## src/rtl/disp_pkg.sv

```systemverilog
// Shared constants and helpers for the 4-digit 7-segment scan controller.
// Anode patterns are active-low; AN_OFF darkens every digit.
package disp_pkg;

    localparam int DIGITS = 4;
    localparam logic [DIGITS-1:0] AN_OFF = 4'b1111;

    function automatic logic [DIGITS-1:0] onehot_low(input logic [1:0] idx);
        logic [DIGITS-1:0] one;
        one = 4'b0001;
        return ~(one << idx);
    endfunction

endpackage

```

## src/rtl/disp_scan_ctrl_scan_tick.sv

```systemverilog
// Digit-slot timebase: free-running prescaler plus the 2-bit digit index.
// gap marks the last cycle of each slot, when the index advances.
module scan_tick #(
    parameter int DIV_BITS = 17
) (
    input  logic       clk,
    input  logic       rst,
    output logic [1:0] idx,
    output logic       gap
);

    logic [DIV_BITS-1:0] div_cnt;

    assign gap = &div_cnt;

    always_ff @(posedge clk) begin
        if (rst) begin
            div_cnt <= '0;
            idx     <= '0;
        end else begin
            div_cnt <= div_cnt + 1'b1;
            if (gap)
                idx <= idx + 2'd1;
        end
    end

endmodule

```

## src/rtl/disp_scan_ctrl.sv

```systemverilog
// Scan controller for a 4-digit common-anode display: shadows the hex value and
// masks, then drives nibble/blank/point for the downstream decoder plus anodes.
module disp_scan_ctrl
    import disp_pkg::*;
#(
    parameter int DIV_BITS = 17
) (
    input  logic        clk,
    input  logic        rst,
    input  logic        load,
    input  logic [15:0] data_in,
    input  logic [3:0]  point_in,
    input  logic [3:0]  blank_in,
    input  logic        lzb,
    output logic [3:0]  HEX,
    output logic        LE,
    output logic        POINT,
    output logic [3:0]  AN
);

    logic [15:0]       data_q;
    logic [DIGITS-1:0] point_q;
    logic [DIGITS-1:0] blank_q;
    logic              lzb_q;

    logic [1:0]        idx;
    logic              gap;

    logic [DIGITS-1:0] nz;
    logic [DIGITS-1:0] upper_zero;
    logic [DIGITS-1:0] lz_blank;
    logic [3:0]        cur_nib;

    scan_tick #(.DIV_BITS(DIV_BITS)) u_tick (
        .clk (clk),
        .rst (rst),
        .idx (idx),
        .gap (gap)
    );

    always_ff @(posedge clk) begin
        if (rst) begin
            data_q  <= '0;
            point_q <= '0;
            blank_q <= '0;
            lzb_q   <= 1'b0;
        end else if (load) begin
            data_q  <= data_in;
            point_q <= point_in;
            blank_q <= blank_in;
            lzb_q   <= lzb;
        end
    end

    for (genvar i = 0; i < DIGITS; i++) begin : g_dig
        assign nz[i] = |data_q[4*i +: 4];
    end

    // upper_zero[i]: this nibble and all more-significant ones are zero
    always_comb begin
        upper_zero = '0;
        upper_zero[DIGITS-1] = ~nz[DIGITS-1];
        for (int i = DIGITS - 2; i >= 0; i--)
            upper_zero[i] = ~nz[i] & upper_zero[i+1];
        lz_blank = lzb_q ? {upper_zero[DIGITS-1:1], 1'b0} : '0;
    end

    assign cur_nib = data_q[{idx, 2'b00} +: 4];

    // Forced blank also kills POINT since the decoder's DP path ignores LE
    always_ff @(posedge clk) begin
        if (rst) begin
            AN    <= AN_OFF;
            HEX   <= '0;
            LE    <= 1'b1;
            POINT <= 1'b0;
        end else if (gap) begin
            AN    <= AN_OFF;
            HEX   <= cur_nib;
            LE    <= 1'b1;
            POINT <= 1'b0;
        end else begin
            AN    <= onehot_low(idx);
            HEX   <= cur_nib;
            LE    <= blank_q[idx] | lz_blank[idx];
            POINT <= point_q[idx] & ~blank_q[idx];
        end
    end

endmodule
```

## config.mk

```make
export PLATFORM = ihp-sg13g2
export DESIGN_NAME = disp_scan_ctrl
export DESIGN_NICKNAME = d
export VERILOG_FILES = /design/src/rtl/disp_pkg.sv /design/src/rtl/disp_scan_ctrl_scan_tick.sv /design/src/rtl/disp_scan_ctrl.sv
export SDC_FILE = /design/constraint.sdc
export NUM_CORES = 1
export LEC_CHECK = 0
export BUFFER_PORTS_ARGS = -buffer_cell sg13g2_buf_2
export CAP_MARGIN = 20
export CELL_PAD_IN_SITES_DETAIL_PLACEMENT = 1
export CELL_PAD_IN_SITES_GLOBAL_PLACEMENT = 2
export CORE_MARGIN = 17
export CORE_UTILIZATION = 42
export CTS_BUF_LIST = sg13g2_buf_8 sg13g2_buf_16
export DETAILED_ROUTE_END_ITERATION = 7
export PLACE_DENSITY_LB_ADDON = 0.25
export SKIP_CTS_REPAIR_TIMING = 1
export SLEW_MARGIN = 20
export SYNTH_ARGS = -nofsm -noshare
export SYNTH_HDL_FRONTEND = slang
export SYNTH_SLANG_ARGS = --single-unit
export TNS_END_PERCENT = 30
```

## constraint.sdc

```tcl
create_clock -name clk -period 1.9 [get_ports clk]
set_input_delay 0.38 -clock clk [delete_from_list [all_inputs] [get_ports clk]]
set_output_delay 0.38 -clock clk [all_outputs]
set_load 0.01 [all_outputs]
```

== Yosys cells after proc, flatten, opt, wreduce, memory -nomap -nowiden ==
Index checks and enable logic that the tools add are counted.

* Add/subtract/negate cells: 2
* $lt $le $gt $ge: 1
* Shifts and indexed selects: 2
* Mux-type cells: 7
* Bitwise logic cells: 9
* Reduce and logical (&&, ||, !) cells: 5

{| class="wikitable"
|+ Operators by type and width
! operator !! number
|-
| 17-bit by 1-bit adder with 17-bit output (second input constant) || 1
|-
| 17-bit AND reduction || 1
|-
| 16-bit by 5-bit variable part select with 4-bit output || 1
|-
| 4-bit OR reduction || 3
|-
| 1-bit binary-select mux with 2-bit select || 3
|-
| 4-bit two-way mux || 1
|-
| 1-bit inverter || 4
|-
| 4-bit inverter || 1
|-
| 1-bit by 2-bit left shift with 4-bit output (first input constant) || 1
|-
| 1-bit bitwise AND || 3
|-
| 2-bit by 3-bit less-than comparator with 1-bit output (second input constant) || 1
|-
| 1-bit two-way mux || 3
|-
| 2-bit by 1-bit adder with 2-bit output (second input constant) || 1
|-
| 2-bit OR reduction || 1
|-
| 1-bit OR || 1
|}

* Bits in registers: 54
* Input port bits: 28
* Output and inout bits: 10
* Word-level logic and storage cells: 36

== Longest topological paths before layout ==
Gate-level depths: netlist of run 1.

* Word-level depth: 8
* Mapped depth: 5
* Mapped depth without buffers: 4

== By module ==
A second synthesis of run 1 with hierarchy kept.

* Cells, all modules: 240
* Area, all modules: 4575.9 µm²

{| class="wikitable"
|+ By module, submodules not included
! module !! instances !! cells an instance !! area an instance (µm²) !! sequential area each (µm²)
|-
| disp_scan_ctrl || 1 || 148 || 2913.9 || 1714.6
|-
| scan_tick || 1 || 92 || 1662.0 || 930.8
|}

== Least setup slack after synthesis of run 1 ==
Ideal clock, no wire load.

* Kind: register -> register
* Start: reg u_tick.div_cnt[8]
* End: reg u_tick.idx[1]
* Setup time: 119 ps
* Data arrival time: 937 ps
* Required time: 1781 ps
* Setup slack: 844 ps
* Cell stages (with the launch flop): 5
* Path buffers: 0
* Clock period less this slack: 1056 ps
* Path through: dfrbpq_1 > nand4_1 > nor4_2 > nand3_1 > mux2_1

* Longest elaborated chain between the ends: 1

{| class="wikitable"
|+ Ends and longest elaborated chain
! element !! RTL line !! text
|-
| start: declaration || disp_scan_ctrl_scan_tick.sv:12 || <nowiki>logic [DIV_BITS-1:0] div_cnt;</nowiki>
|-
| start signal: assignment || disp_scan_ctrl_scan_tick.sv:21 || <nowiki>div_cnt <= div_cnt + 1'b1;</nowiki>
|-
| 17-bit AND reduction || disp_scan_ctrl_scan_tick.sv:14 || <nowiki>assign gap = &div_cnt;</nowiki>
|-
| end signal: assignment || disp_scan_ctrl_scan_tick.sv:23 || <nowiki>idx <= idx + 2'd1;</nowiki>
|-
| end: declaration || disp_scan_ctrl_scan_tick.sv:8 || <nowiki>output logic [1:0] idx,</nowiki>
|}

Every way passes these cells.
A chain may end at the register's enable or synchronous reset.

== Worst setup path in the final report of run 1 ==
* Start: reg u_tick.div_cnt[0]
* End: reg u_tick.div_cnt[15]

* Longest elaborated chain between the ends: 1

{| class="wikitable"
|+ Ends and longest elaborated chain
! element !! RTL line
|-
| 17-bit by 1-bit adder with 17-bit output || disp_scan_ctrl_scan_tick.sv:21
|}

Every way passes these cells.

==> impl_results.md, run 1 <==
* Status: completed
* Clock latency reported for the late side of the worst-skew pair at 0.17 ns
* Metal2 track utilization from global routing at 0.143
* Hold Worst Slack at 0.308 ns
* Worst flop-to-flop path endpoint: u_tick.div_cnt[15]
* Post-DRT Antenna Nets at 0
* Total I/O pin count at 38
* Post-Place Worst Slack at 0.659 ns
* Placer Congestion at a little under 0.5
* Worst setup margin at 0.639 ns
* Flip-flop and latch count after synthesis at 54
* Multi-input gate area at 1790 um^2
* Antenna fix cells at 0
* Total of fill cells in the finished design at 714
* Maximum number of pins on one net before global-route repair at 9
* Drt via density at 5.12
* Number of buffers created by CTS at 9
* Depth of the worst hold-timing path at 2
* Violation count after the first detailed-route iteration at 77
* Horiz. Die Dim at 138 um
* Global route hottest layer: Metal2
* # Max-Cap Violations at 0
* Die Height at 138 um
* Capture endpoint of the worst hold path: blank_q[2]
* Number of placement rows at 27
* Worst setup path class: reg2reg
* CP arrival at ~1.3 ns
* Number of levels the H-tree was split into at 3
* Count of endpoints failing hold in the final timing report at 0
* Maximum resistive drop on vdd at 0.00501 V
* Avg Cell Area, Syn at 19.0 um^2
* Final setup skew at 0.00263 ns
* Count of input and output buffers at 37
* Startpoint kind of the worst setup timing path: flip-flop
* Area share of the largest cell type after synthesis at 0.579
* GR Metal3 Demand/Resource at 0.0847
* WL/cell at approximately 21 um
* Worst Path Required at 1.96 ns
* Initial core utilization at 0.432
* Total gr overflow at 0
* Total power after layout at 2.31 mW
* Number of remaining DRC errors at 0
* First-pass iteration count of the detailed router at 4
* Slew at the pin closest to its max-slew limit at 0.328 ns
* Post-DP HPWL at a little under 6 mm
* Final Setup Violations at 0
* Count of cell types in the netlist at 30
* Initial antenna violation count at 0
* Wire length of the first global-routing pass at 11.9 mm
* Summed negative setup slack over all endpoints at 0 ns
* Crit. End Element: flip-flop
* RSZ-0062 raised after global routing: no
* Total global-route track usage at 0.0550
* Worst R2R Path Depth at 4
* Most used standard cells in the synthesized netlist: sg13g2_dfrbpq_1 (54), sg13g2_a21oi_1 (29), sg13g2_nand2_1 (29)
* Startpoint of the most critical register-to-register path: u_tick.div_cnt[0]
* Total wire length after detailed routing at between 7 and 8 mm
* Warnings from Yosys at 1
* Critical hold path startpoint: blank_q[2]
* Number of tap cells added at floorplan at 0
* Register clock-pin slew on the reported worst setup and hold paths at 0.03 ns
* Post-synthesis instance area at 4570 um^2
* Power density relative to cell area at 418 nW/um^2
* Most common cell in the netlist: sg13g2_dfrbpq_1
* Setup slack, reg-to-reg at 0.64 ns
* Final Net Count at 373
* Leakage power at around 300 nW
* Synth area leader: sg13g2_dfrbpq_1
* Core area at 10600 um^2
* Number of max-fanout violations in the final report at 0
* Post-route minimum period at 1.26 ns
* Cell chosen for the clock root: sg13g2_buf_8
* Main area contributors after synthesis: sg13g2_dfrbpq_1 (58%), sg13g2_a21oi_1 (5.8%), sg13g2_mux4_1 (5.0%)
* Fraction of layout cells with a size suffix above 1 at 0.148
* Max-slew violation count at 0
* Largest buffer count on any clock path at 2
* Worst Hold Class: reg2reg
* Sequential standard cell area at 2650 um^2
* Part of the Yosys area used for sequential elements at 0.579
* Total via count in the routed design at 1767
* Clock net sink count at 54
* Synthesis-to-finish area growth at 21.1%
* Period Utilization, post-route at 0.664
* Metal4 demand-to-capacity share in global routing at 0
* Total die area at about 19000 um^2
* Clock tree from TritonCTS: done
* Via count of the first global-routing pass at 2019
* Tightest slew margin relative to the limit at 0.869
* Post-synthesis instance total at 241
* Flip-flop cell with the highest count after synthesis: sg13g2_dfrbpq_1
* Maximum fanout along the worst path at 8
* Maximum achievable frequency at 793 MHz
==> placed cells by master, fill, tap and decap left out, types with 4 or more instances in the layout <==
master / count
sg13g2_buf_8: 9
sg13g2_nand2b_1: 25
sg13g2_xor2_1: 5
sg13g2_dfrbpq_1: 54
sg13g2_nand2_1: 29
sg13g2_mux2_1: 5
sg13g2_nand4_1: 5
sg13g2_tiehi: 54
sg13g2_nor2_1: 19
sg13g2_buf_2: 37
sg13g2_nand3_1: 10
sg13g2_nor2b_1: 9
sg13g2_mux4_1: 6
sg13g2_o21ai_1: 4
sg13g2_buf_1: 19
sg13g2_xnor2_1: 5
sg13g2_a21oi_1: 29
==> through the flow <==
step,cell area (um^2),util,std cells
finish,5530,0.523,345
global route,5530,0.523,345
CTS,5530,0.523,345
detailed placement,5310,0.502,334
global placement,5310,0.502,334
floorplan,4950,-,294
==> worst max-delay path: stages (launching register included) <==
cell and delay (ns):
sg13g2_dfrbpq_1 0.23, sg13g2_and4_1 0.22, sg13g2_nand3_1 0.31, sg13g2_nor3_1 0.19
sg13g2_mux2_1 0.19
==> registers in the layout, indices dropped and copies added, names as in the netlist <==
name and flops:
u_tick.div_cnt 17, data_q 16, AN 4, HEX 4, blank_q 4, point_q 4, u_tick.idx 2, LE 1
POINT 1, lzb_q 1
==> power breakdown <==
group | switching [mW] | internal [mW]
sequential | 0.0166 | 1.57
clock | 0.262 | 0.352
combinational | 0.0554 | 0.0528
==> cell type report <==
class	count	share of cell area
multi-input cells	169	0.324
repair buffers	56	0.0856
tie cells	54	0.0708
flip-flops and latches	54	0.478
inverters	1	0.000984
clock buffers	9	0.0384
clock inverters	2	0.00197
==> worst max-delay path by stage <==
stage	startpoint	endpoint	slack (ns)	depth (start not counted)
finish	u_tick.div_cnt[0]	u_tick.div_cnt[15]	0.64	4
global route	u_tick.div_cnt[0]	u_tick.div_cnt[15]	0.54	4
detailed placement	u_tick.div_cnt[1]	u_tick.div_cnt[15]	0.66	4
global placement	u_tick.div_cnt[0]	u_tick.div_cnt[15]	0.69	4
floorplan	u_tick.div_cnt[8]	u_tick.idx[1]	0.84	4
CTS	u_tick.div_cnt[0]	u_tick.div_cnt[15]	0.65	4
==> routing by layer <==
| layer | vias up | share of wire | routed length (um) |
|---|---|---|---|
| Metal1 | 1014 | - | - |
| Metal2 | 747 | 0.56 | 4090 |
| Metal3 | 6 | 0.44 | 3170 |
| Metal4 | 0 | 0.0030 | 22 |
| Metal5 | - | 0 | 0 |
==> logic make-up after synthesis <==
kind of cell | share of synthesized area
AO/OA/AOI/OAI | 0.0707
other | 0.00159
AND/OR/NAND/NOR | 0.220
multiplexers | 0.0699
XOR/XNOR | 0.0318
flip-flops | 0.579
buffers and inverters | 0.0270
Power figures use the tool's default switching activity.
==> inputs of run 2 (changes only) <==
--- a/config.mk
+++ b/config.mk
@@ -10,7 +10,7 @@
 export CELL_PAD_IN_SITES_DETAIL_PLACEMENT = 1
 export CELL_PAD_IN_SITES_GLOBAL_PLACEMENT = 2
 export CORE_MARGIN = 17
-export CORE_UTILIZATION = 42
+export CORE_UTILIZATION = 39
 export CTS_BUF_LIST = sg13g2_buf_8 sg13g2_buf_16
 export DETAILED_ROUTE_END_ITERATION = 7
 export PLACE_DENSITY_LB_ADDON = 0.25
==> constraint.sdc (replaced) <==
create_clock -name clk -period 1.25 [get_ports clk]
set_input_delay 0.25 -clock clk [delete_from_list [all_inputs] [get_ports clk]]
set_output_delay 0.25 -clock clk [all_outputs]
set_load 0.01 [all_outputs]
==> run 2 against run 1 <==
  * Register-to-register slack worse by 0.49 ns
  * Setup slack worse by 0.49 ns
  * Global-route usage is 0.12 points higher
  * Fmax is 15% higher
  * Sequential power is 52% higher
  * Critical path type unchanged
  * Cell count is 2.9% higher
  * Die area is 5.8% higher
  * Clock power is 53% higher
  * Combinational power is 54% higher
  * First-iteration DRC count is 16% lower
  * Clock skew hardly changed
  * Worst hold slack worse by 0.058 ns
==> impl_results.md, run 2 (same netlist as run 1, synthesis figures left out) <==
* RSZ-0062 raised after global routing: no
* Number of flip-flops under the largest register name at 17
* Initial antenna violation count at 0
* Count of input and output buffers at 37
* Worst Path Required at 1.31 ns
* Fraction of layout cells with a size suffix above 1 at 0.149
* Clock tree from TritonCTS: done
* Maximum achievable frequency at roughly 910 MHz
* Number of remaining DRC errors at 0
* Multi-input gate area at 1790 um^2
* Total of fill cells in the finished design at 762
* Final setup skew at 0.00299 ns
* Max-slew violation count at 0
* Synthesis-to-finish area growth at 22.8%
* Summed negative setup slack over all endpoints at 0 ns
* Final Net Count at 383
* Setup slack, reg-to-reg at 0.15 ns
* Count of endpoints failing hold in the final timing report at 0
* Horiz. Die Dim at 142 um
* Total wire length after detailed routing at 7.77 mm
* Number of placement rows at 28
* Worst setup path class: reg2reg
* Power density relative to cell area at 628 nW/um^2
* Total via count in the routed design at 1793
* Die Height at roughly 140 um
* Wire length of the first global-routing pass at 12.6 mm
* Cell at the slowest stage of the critical path: sg13g2_nor4_2
* Total I/O pin count at 38
* Largest buffer count on any clock path at 2
* Post-Place Worst Slack at 0.0545 ns
* CP peak stage delay at 0.24 ns
* Post-DP HPWL at 6.18 mm
* Cell-by-cell listing of the critical path: nand4_1 -> nor4_2 -> nand3_1 -> mux2_1
* Worst setup margin at between 0.15 and 0.2 ns
* Cell chosen for the clock root: sg13g2_buf_8
* Clock latency reported for the late side of the worst-skew pair at between 0.15 and 0.2 ns
* Number of tap cells added at floorplan at 0
* First-pass iteration count of the detailed router at 3
* Startpoint kind of the worst setup timing path: flip-flop
* Largest reg by FF count: u_tick.div_cnt
* Total global-route track usage at 0.0562
* Drt via density at 5.05
* Register clock-pin slew on the reported worst setup and hold paths at about 0.030 ns
* Crit. End Element: flip-flop
* Via count of the first global-routing pass at 2010
* Sequential standard cell area at 2650 um^2
* Total die area at 20200 um^2
* WL/cell at 21.9 um
* Total gr overflow at 0
* Final Setup Violations at 0
* Placer Congestion at slightly below 0.5
* Clock net sink count at between 50 and 60
* Maximum resistive drop on vdd at about 0.0066 V
* Status: completed
* Registers with the most flip-flops: u_tick.div_cnt x17, data_q x16
* # Max-Cap Violations at 0
* Number of buffers created by CTS at 9
* Maximum fanout along the worst path at 6
* Worst Hold Class: in2reg
* Post-route minimum period at 1.10 ns
* Tightest slew margin relative to the limit at 0.912
* Leakage power at 355 nW
* Commonest cells after routing, fill and taps aside: sg13g2_dfrbpq_1 (54), sg13g2_tiehi (54), sg13g2_buf_2 (39)
* Slew at the pin closest to its max-slew limit at 0.222 ns
* Initial core utilization at 0.401
* Post-DRT Antenna Nets at 0
* Period Utilization, post-route at 0.879
* Number of levels the H-tree was split into at 3
* CP arrival at about 1.2 ns
* Antenna fix cells at 0
* Number of max-fanout violations in the final report at 0
* Violation count after the first detailed-route iteration at 65
* Maximum number of pins on one net before global-route repair at 9
* Core area at 11400 um^2
==> run 2: changes by cell type in the layout (fill, tap and decap cells not counted), sizes merged <==
| cell | delta |
|---|---|
| buf | +10 |
==> run 2: where the power goes <==
group,switching [mW],total [mW],internal (mW)
clock,0.405,0.940,0.535
combinational,0.0851,0.166,0.0812
sequential,0.0254,2.41,2.39
==> run 2: worst paths after layout <==
check / cells after the start / from / to
max: 4 / u_tick.div_cnt[0] / u_tick.div_cnt[13]
min: 3 / blank_in[0] / blank_q[0]
max reg2reg: 4 / u_tick.div_cnt[0] / u_tick.div_cnt[13]
min reg2reg: 2 / blank_q[0] / blank_q[0]
==> run 2: metrics by stage <==
| step | std cells | area (um^2) | util | total power [mW] | hold WS [ns] |
|---|---|---|---|---|---|
| floorplan | 294 | 4950 | - | 2.53 | 0.283 |
| global placement | 342 | 5370 | 0.472 | 2.60 | 0.297 |
| detailed placement | 342 | 5370 | 0.472 | 2.60 | 0.298 |
| CTS | 353 | 5590 | 0.491 | 3.55 | 0.239 |
| global route | 355 | 5610 | 0.493 | 3.64 | 0.240 |
| finish | 355 | 5610 | 0.493 | 3.52 | 0.249 |
==> run 2: worst max-delay path, delay by kind of cell, from the launching register on <==
kind	cells	cell delay, ns
multiplexers	1	0.15
flip-flops	1	0.23
AND/OR/NAND/NOR	3	0.59
==> run 2: per-layer routing <==
layer,GRT usage,vias to the layer above,wire length [um]
Metal1,-,1046,-
Metal2,0.147,743,4580
Metal3,0.0846,4,3170
Metal4,0,0,18
Metal5,0,-,0
==> run 2: cell type report <==
cell class | instances | area share
clock inverters | 2 | 0.00194
tie cells | 54 | 0.0699
inverters | 1 | 0.000971
flip-flops and latches | 54 | 0.472
multi-input cells | 169 | 0.320
clock buffers | 9 | 0.0379
repair buffers | 66 | 0.0980
==> inputs of run 3 (changes only) <==
--- a/config.mk
+++ b/config.mk
@@ -13,7 +13,7 @@
 export CORE_UTILIZATION = 39
 export CTS_BUF_LIST = sg13g2_buf_8 sg13g2_buf_16
 export DETAILED_ROUTE_END_ITERATION = 7
-export PLACE_DENSITY_LB_ADDON = 0.25
+export PLACE_DENSITY = 0.81
 export SKIP_CTS_REPAIR_TIMING = 1
 export SLEW_MARGIN = 20
 export SYNTH_ARGS = -nofsm -noshare
==> run 3 against run 2 <==
  * Via count rose by 2.8%
  * Clock-buffer cell count did not move
  * Setup slack got worse by 0.0057 ns
  * Clock power barely moved
  * Worst hold slack got worse by 0.0019 ns
  * Register-to-register slack barely moved
  * Global-route usage fell by 0.065 points
  * Sequential power barely moved
  * Cell count did not move
  * Flip-flop and latch count did not move
  * Largest cell class unchanged
==> impl_results.md, run 3 (same netlist as run 1, synthesis figures left out) <==
* Status: completed
* Cell at the slowest stage of the critical path: sg13g2_dfrbpq_1
* Post-Place Worst Slack at 0.0218 ns
* Register clock-pin slew on the reported worst setup and hold paths at ~0.03 ns
* Placer Congestion at 0.479
* Number of flip-flops under the largest register name at 17
* Metal3 wirelength from detailed routing at 3.23 mm
* Period Utilization, post-route at 0.883
* Final setup skew at 0.00302 ns
* Die Height at 142 um
* Count of endpoints failing hold in the final timing report at 0
* CP arrival at ~1.2 ns
* Total die area at 20200 um^2
* # Max-Cap Violations at 0
* Maximum fanout along the worst path at 7
* Max-slew violation count at 0
* Startpoint of the most critical register-to-register path: u_tick.div_cnt[0]
* Leakage power at approximately 350 nW
* Maximum resistive drop on vdd at 0.00466 V
* Total via count in the routed design at 1843
* Initial antenna violation count at 0
* RSZ-0062 raised after global routing: no
* Via count of the first global-routing pass at 2097
* WL/cell at around 21 um
* Horiz. Die Dim at between 100 and 150 um
* Maximum number of pins on one net before global-route repair at 9
* CP peak stage delay at ~0.24 ns
* Summed negative setup slack over all endpoints at 0 ns
* Worst setup margin at 0.146 ns
* Total wire length after detailed routing at 7.63 mm
* Slew at the pin closest to its max-slew limit at roughly 0.22 ns
* Final Net Count at 383
* First-pass iteration count of the detailed router at 4
* Largest buffer count on any clock path at 2
* Tightest slew margin relative to the limit at 0.910
* Fraction of layout cells with a size suffix above 1 at 0.152
* Clock net sink count at 54
* Number of tap cells added at floorplan at 0
* Post-DP HPWL at slightly above 6 mm
* Number of remaining DRC errors at 0
* Number of buffers created by CTS at 9
* Final Instance Area at 5610 um^2
* Antenna fix cells at 0
* Metal2 Wirelength at about 4.4 mm
* Post-route minimum period at around 1.1 ns
* Violation count after the first detailed-route iteration at 64
* Drt via density at 5.19
* Registers with the most flip-flops: u_tick.div_cnt x17, data_q x16
* Largest reg by FF count: u_tick.div_cnt
* Count of input and output buffers at 37
* Synthesis-to-finish area growth at 22.8%
* Maximum achievable frequency at 905 MHz
* Final Setup Violations at 0
* Clock latency reported for the late side of the worst-skew pair at around 0.17 ns
* Total global-route track usage at 0.0555
* Initial core utilization at 0.401
* Wire length of the first global-routing pass at ~13 mm
* Cell-by-cell listing of the critical path: and4_1 -> nand3_1 -> buf_1 -> or3_2 -> a21oi_1
* Detail Route Metal4 WL at 42 um
* Cell chosen for the clock root: sg13g2_buf_8
* Launch point of the worst path: u_tick.div_cnt[0]
* Critical hold path startpoint: data_in[14]
* Worst Hold Class: in2reg
* Core area at 11400 um^2
* Total I/O pin count at 38
* Startpoint kind of the worst setup timing path: flip-flop
* Clock tree from TritonCTS: done
* Number of placement rows at 28
* Worst Path Required at 1.30 ns
* Commonest cells after routing, fill and taps aside: sg13g2_dfrbpq_1 (54), sg13g2_tiehi (54), sg13g2_buf_2 (40)
* Post-place instance area at 5370 um^2
* Total of fill cells in the finished design at 759
* Total gr overflow at 0
* Post-DRT Antenna Nets at 0
* Worst setup path class: reg2reg
* Number of levels the H-tree was split into at 3
* Crit. End Element: flip-flop
* Power density relative to cell area at roughly 630 nW/um^2
* Number of max-fanout violations in the final report at 0
* Core occupancy in the finished layout at 0.493
[run 3: cell type report]
class | count | area (um^2) | area share
flip-flops and latches | 54 | 2650 | 0.472
multi-input cells | 169 | 1790 | 0.320
repair buffers | 66 | 552 | 0.0983
tie cells | 54 | 392 | 0.0699
clock buffers | 9 | 212 | 0.0378
clock inverters | 2 | 10.9 | 0.00194
inverters | 1 | 5.44 | 0.000970
[run 3: worst paths after layout]
| path | slack, ns | end | depth (start not counted) |
|---|---|---|---|
| max | 0.15 | u_tick.div_cnt[9] | 5 |
| min | 0.25 | data_q[14] | 3 |
| max reg2reg | 0.15 | u_tick.div_cnt[9] | 5 |
| min reg2reg | 0.30 | blank_q[0] | 2 |
[run 3: critical path: cells and delay by family (launching register included)]
kind,cells,cell delay [ns]
AO/OA/AOI/OAI,1,0.08
buffers and inverters,1,0.17
flip-flops,1,0.24
AND/OR/NAND/NOR,3,0.49
[run 3: routing by layer]
metal,GRT usage,part of all wire,vias up
Metal3,0.0837,0.42,8
Metal2,0.145,0.57,796
Metal4,0,0.0055,0
Metal5,0,0,-
Metal1,-,-,1039
[run 3: through the flow]
step | instances | hold WS [ns] | total power [mW]
finish | 355 | 0.248 | 3.52
global route | 355 | 0.234 | 3.65
CTS | 353 | 0.239 | 3.55
detailed placement | 342 | 0.297 | 2.60
global placement | 342 | 0.293 | 2.60
floorplan | 294 | 0.283 | 2.53
[run 3: report_power, final]
group	internal [mW]	switching [mW]
sequential	2.39	0.0254
clock	0.535	0.402
combinational	0.0825	0.0859
total	3.01	0.513
